**src/rtl/g15_pkg.sv**
```systemverilog
// g15_pkg: shared drum geometry, short-line codes and scheduler states
package g15_pkg;
  localparam int BITS_PER_WORD = 29;
  localparam int SHORT_WORDS = 4;
  localparam logic [1:0] LINE_M20 = 2'd0;
  localparam logic [1:0] LINE_M21 = 2'd1;
  localparam logic [1:0] LINE_M22 = 2'd2;
  localparam logic [1:0] LINE_ILLEGAL = 2'd3;
  typedef enum logic [2:0] {IDLE, ARB, WAIT, XFER, FIN} state_t;
endpackage

```
**src/rtl/short_line_timer.sv**
```systemverilog
// short_line_timer: free-running drum position; T bit 0..BITS_PER_WORD-1, W word 0..SHORT_WORDS-1, eow high at the last bit of each word
module short_line_timer #(
  parameter int BITS_PER_WORD = g15_pkg::BITS_PER_WORD,
  parameter int SHORT_WORDS = g15_pkg::SHORT_WORDS,
  localparam int TW = $clog2(BITS_PER_WORD),
  localparam int WW = $clog2(SHORT_WORDS)
) (
  input  logic          CLOCK,
  input  logic          RST,
  output logic [TW-1:0] T,
  output logic [WW-1:0] W,
  output logic          eow
);
  assign eow = T == TW'(BITS_PER_WORD - 1);
  always_ff @(posedge CLOCK or posedge RST)
    if (RST) begin
      T <= '0;
      W <= '0;
    end else begin
      T <= eow ? '0 : T + 1'b1;
      if (eow) W <= W == WW'(SHORT_WORDS - 1) ? '0 : W + 1'b1;
    end
endmodule

```
**src/rtl/short_line_sched.sv**
```systemverilog
// short_line_sched: arbitrates two requesters for one word transfer into M20/M21/M22, timed to the drum position; REQ/LINE/WORD in, GNT/ERR/BUSY/DONE handshakes, TR/D5/DU/DV/DW registered transfer strobes, T/W position out
module short_line_sched #(
  parameter int BITS_PER_WORD = g15_pkg::BITS_PER_WORD,
  parameter int SHORT_WORDS = g15_pkg::SHORT_WORDS,
  localparam int TW = $clog2(BITS_PER_WORD),
  localparam int WW = $clog2(SHORT_WORDS)
) (
  input  logic          CLOCK,
  input  logic          RST,
  input  logic [1:0]    REQ,
  input  logic [1:0]    LINE0,
  input  logic [1:0]    LINE1,
  input  logic [WW-1:0] WORD0,
  input  logic [WW-1:0] WORD1,
  output logic [1:0]    GNT,
  output logic          DU,
  output logic          DV,
  output logic          DW,
  output logic          D5,
  output logic          TR,
  output logic          BUSY,
  output logic          DONE,
  output logic          ERR,
  output logic [TW-1:0] T,
  output logic [WW-1:0] W
);
  import g15_pkg::*;
  state_t state, nxt;
  logic eow, any_req, win_one, illegal, arb, take, hit, prio;
  logic [1:0] sel_line, line_q;
  logic [WW-1:0] sel_word, word_q, w_next;
  short_line_timer #(.BITS_PER_WORD(BITS_PER_WORD), .SHORT_WORDS(SHORT_WORDS)) timer (
    .CLOCK(CLOCK),
    .RST(RST),
    .T(T),
    .W(W),
    .eow(eow)
  );
  // prio names the requester that wins the next tie
  always_comb begin
    any_req = |REQ;
    win_one = REQ[1] & (~REQ[0] | prio);
    sel_line = win_one ? LINE1 : LINE0;
    sel_word = win_one ? WORD1 : WORD0;
    illegal = sel_line == LINE_ILLEGAL;
    arb = state == ARB && any_req;
    take = arb && !illegal;
    w_next = W == WW'(SHORT_WORDS - 1) ? '0 : W + 1'b1;
    hit = eow && w_next == word_q;
    GNT = arb ? {win_one, !win_one} : 2'b00;
    ERR = arb && illegal;
    BUSY = state == WAIT || state == XFER || state == FIN || take;
    nxt = state;
    case (state)
      IDLE: nxt = any_req ? ARB : IDLE;
      ARB: nxt = take ? WAIT : IDLE;
      WAIT: nxt = hit ? XFER : WAIT;
      XFER: nxt = eow ? FIN : XFER;
      FIN: nxt = IDLE;
      default: nxt = IDLE;
    endcase
  end
  // strobes are decoded from the next state so they are clean flop outputs
  always_ff @(posedge CLOCK or posedge RST)
    if (RST) begin
      state <= IDLE;
      prio <= 1'b0;
      line_q <= LINE_M20;
      word_q <= '0;
      TR <= 1'b0;
      DU <= 1'b0;
      DV <= 1'b0;
      DW <= 1'b0;
      DONE <= 1'b0;
    end else begin
      state <= nxt;
      if (take) begin
        line_q <= sel_line;
        word_q <= sel_word;
      end
      if (arb && &REQ) prio <= !win_one;
      TR <= nxt == XFER;
      DU <= nxt == XFER && line_q == LINE_M20;
      DV <= nxt == XFER && line_q == LINE_M21;
      DW <= nxt == XFER && line_q == LINE_M22;
      DONE <= nxt == FIN;
    end
  assign D5 = TR;
endmodule

```
**config.mk**
```make
export PLATFORM = asap7
export DESIGN_NAME = short_line_sched
export DESIGN_NICKNAME = d
export VERILOG_FILES = /design/src/rtl/g15_pkg.sv /design/src/rtl/short_line_timer.sv /design/src/rtl/short_line_sched.sv
export SDC_FILE = /design/constraint.sdc
export NUM_CORES = 1
export LEC_CHECK = 0
export BUFFER_PORTS_ARGS = -buffer_cell BUFx2_ASAP7_75t_R
export CORE_ASPECT_RATIO = 1.25
export CORE_MARGIN = 0.75
export CORE_UTILIZATION = 35
export CORNER = TC
export CTS_BUF_LIST = BUFx8_ASAP7_75t_R
export CTS_CLUSTER_SIZE = 28
export DETAILED_ROUTE_END_ITERATION = 8
export MAX_ROUTING_LAYER = M5
export PLACE_DENSITY = 0.66
export SLEW_MARGIN = 20
export SYNTH_ARGS = -nofsm -noshare
export SYNTH_HDL_FRONTEND = slang
export SYNTH_SLANG_ARGS = --single-unit
```
**constraint.sdc**
```tcl
# times in ps, capacitances in fF
create_clock -name CLOCK -period 340 [get_ports CLOCK]
set_input_delay 17 -clock CLOCK [delete_from_list [all_inputs] [get_ports CLOCK]]
set_output_delay 17 -clock CLOCK [all_outputs]
set_load 1 [all_outputs]
```
==> impl_metrics.json <==
{
  "avgSynthCellArea_um2": 0.153,
  "seq_area_frac_synth_pct": 44.7,
  "powerDensity_nw_per_um2": 10900,
  "cts.repair.resized": 0,
  "firstDrtPassIters": 2,
  "start_kind": "flop",
  "tightest_slew_ps": 166,
  "reg2reg_slack_ps": 88,
  "cts_max_level": 1,
  "max-cap-violations": 0,
  "synth_flop_cell": "DFFASRHQNx1",
  "finalHoldViolations": 0,
  "cts.sinks": 19,
  "drtAntennaViolNets": 0,
  "peakVddDrop_v": 0.00264,
  "place_area_um2": 20.3,
  "wire_per_inst_um": 1.32,
  "startpoint": "prio$_DFFE_PP0P_",
  "leakage_nw": 15.5,
  "nets": 168,
  "clk_path_buf_depth": 2,
  "cts_buffers": 3,
  "ff2ff_path_depth": 4,
  "busiest_layer": "M3",
  "drive_gt1_share_pct": 43.2,
  "ys_async_sr_fraction_pct": 100,
  "synthCells": 105,
  "drc": 0,
  "yosysUniqueCellTypes": 32,
  "grtUsagem2_pct": 11.5,
  "clk_pin_slew_worst_paths_ps": 14,
  "rr_endpoint": "DV$_DFF_PP0_",
  "drt_iter0_drc": 23,
  "path_class": "reg -> out",
  "grt_max_degree": 20,
  "cp-end-kind": "primary output",
  "total_power_uw": 229,
  "reg2reg_from": "timer.T[2]$_DFF_PP0_",
  "wirelength_um": 276,
  "slew_headroom_pct": 48.0,
  "postCtsSetupBuffers": 0,
  "finalSetupTns_ps": 0,
  "use_m3_pct": 12.0,
  "cts_tree": "done",
  "design_area_um2": 21.0,
  "vias": 1110,
  "grt_first_pass_wirelength_um": 482,
  "place_hpwl_um": 227,
  "drv_slew": 0,
  "cts_root_buf": "BUFx8",
  "mostFrequentLayoutCell": "BUFx2",
  "max_freq_mhz": 3310,
  "core_area_um2": 44.1,
  "netlist_area_um2": 16.1,
  "run_status": "completed",
  "fin_skew_ps": 2.05,
  "fillers": 230,
  "crit_required_ps": 323,
  "finalCritPeriodShare_pct": 89.0,
  "viasPerCell": 5.31,
  "dieArea_um2": 68.8,
  "hold_path.class": "in -> reg",
  "grt.total_usage_pct": 7.11,
  "diodes": 0,
  "crit_arrival_ps": 285,
  "place.gp.congestion": 0.572,
  "fin_crit_ps": 302,
  "area_growth_pct": 30.4,
  "crit_fanout": 5,
  "rows": 27,
  "die_w_um": 7.57,
  "final_cell_mix": "BUFx2, DFFASRHQNx1, TIEHIx1, INVx1, AND3x1",
  "io_buffer_count": 28,
  "grt_pass1_vias": 1130,
  "setup_violations": 0,
  "start_util_pct": 36.5,
  "overflow": 0,
  "die-height_um": 9.09,
  "critPathCapture": "BUSY",
  "rsz0062_at_grt": "no",
  "whs_path_depth": 3,
  "worstSkewPairLatency_ps": 44,
  "yosys_warnings": 1,
  "ios": 29,
  "grtUsagem4_pct": 1.64,
  "synth_seq_cells": 19
}
[where the power goes]
| group | leakage (nW) | total [mW] | switching (mW) | internal, mW |
|---|---|---|---|---|
| clock | 0.742 | 0.0512 | 0.0206 | 0.0306 |
| combinational | 11.5 | 0.0832 | 0.0387 | 0.0445 |
| sequential | 3.25 | 0.0948 | 0.0153 | 0.0796 |
| total | 15.5 | 0.229 | 0.0745 | 0.155 |
[worst max-delay path, cell delays in order (launching register included)]
cell	delay, ps
DFFASRHQNx1	72
NAND2x1	35
AND4x2	49
NOR3x1	29
OR3x1	35
BUFx2	20
[cell type report]
| type | instances | area, um^2 | share of cell area, % |
|---|---|---|---|
| repair buffers | 30 | 2.19 | 10.4 |
| flip-flops and latches | 19 | 7.20 | 34.3 |
| tie cells | 19 | 0.831 | 3.96 |
| well taps | 54 | 1.57 | 7.49 |
| inverters | 18 | 0.860 | 4.09 |
| clock buffers | 3 | 0.525 | 2.50 |
| clock inverters | 1 | 0.0437 | 0.208 |
| multi-input cells | 65 | 7.79 | 37.1 |
[timing repair]
action / CTS / global route
hold buffers: 2 / 0
endpoints found under the setup margin: 0 / 0
endpoints found under the hold margin: 2 / 0
[layer usage]
metal | wire length [um] | up-vias
M1 | - | 431
M2 | 114 | 619
M3 | 138 | 56
M4 | 20 | 4
M5 | 2 | 0
M6 | 0 | 0
M7 | 0 | -
[sequential cells by signal, summed over array words and instances (netlist names)]
name,cells
timer.T,5
line_q,2
state,2
timer.W,2
word_q,2
D5,1
DONE,1
DU,1
DV,1
DW,1
prio,1
[metrics by stage]
step	util [%]	worst slack (ps)	hold slack, ps	cells
6_report	47.7	37.6	3.36	209
5_1_grt	47.7	30.5	5.31	209
4_1_cts	47.7	38.2	3.15	209
3_5_place_dp	46.0	88.0	44.2	203
3_3_place_gp	46.0	93.3	43.6	203
2_1_floorplan	-	102	24.6	123
[logic make-up (layout without fill, tap and decap cells)]
logic type / Yosys count / in the layout / share of synthesized area (%)
simple gates: 31 / 31 / 21.0
compound gates: 26 / 26 / 19.3
buf+inv: 20 / 52 / 6.70
flops: 19 / 19 / 44.7
xor+xnor: 8 / 8 / 8.05
other cells: 1 / 19 / 0.271
[worst min path at each step]
stage | slack, ps | from | end
global route | 5 | LINE0[1] | line_q[1]$_DFFE_PP0P_
floorplan | 25 | WORD1[0] | word_q[0]$_DFFE_PP0P_
finish | 3 | LINE0[1] | line_q[1]$_DFFE_PP0P_
CTS | 3 | LINE0[1] | line_q[1]$_DFFE_PP0P_
global placement | 44 | WORD1[0] | word_q[0]$_DFFE_PP0P_
detailed placement | 44 | WORD1[1] | word_q[1]$_DFFE_PP0P_
[cells in the mapped netlist, types with 2 or more instances]
| master | n | area [um^2] |
|---|---|---|
| AND2x2 | 5 | 0.437 |
| OR3x1 | 2 | 0.175 |
| NOR2x1 | 4 | 0.350 |
| XNOR2x2 | 5 | 0.802 |
| NAND2x1 | 2 | 0.175 |
| INVx3 | 2 | 0.146 |
| OA211x2 | 4 | 0.467 |
| AND4x2 | 2 | 0.233 |
| INVx1 | 15 | 0.656 |
| AOI21x1 | 3 | 0.350 |
| XOR2x2 | 2 | 0.321 |
| OAI21x1 | 3 | 0.350 |
| AND3x1 | 9 | 0.787 |
| OA21x2 | 5 | 0.510 |
| AO21x1 | 6 | 0.525 |
| OA31x2 | 2 | 0.437 |
| DFFASRHQNx1 | 19 | 7.20 |
Power figures use the tool's default switching activity.
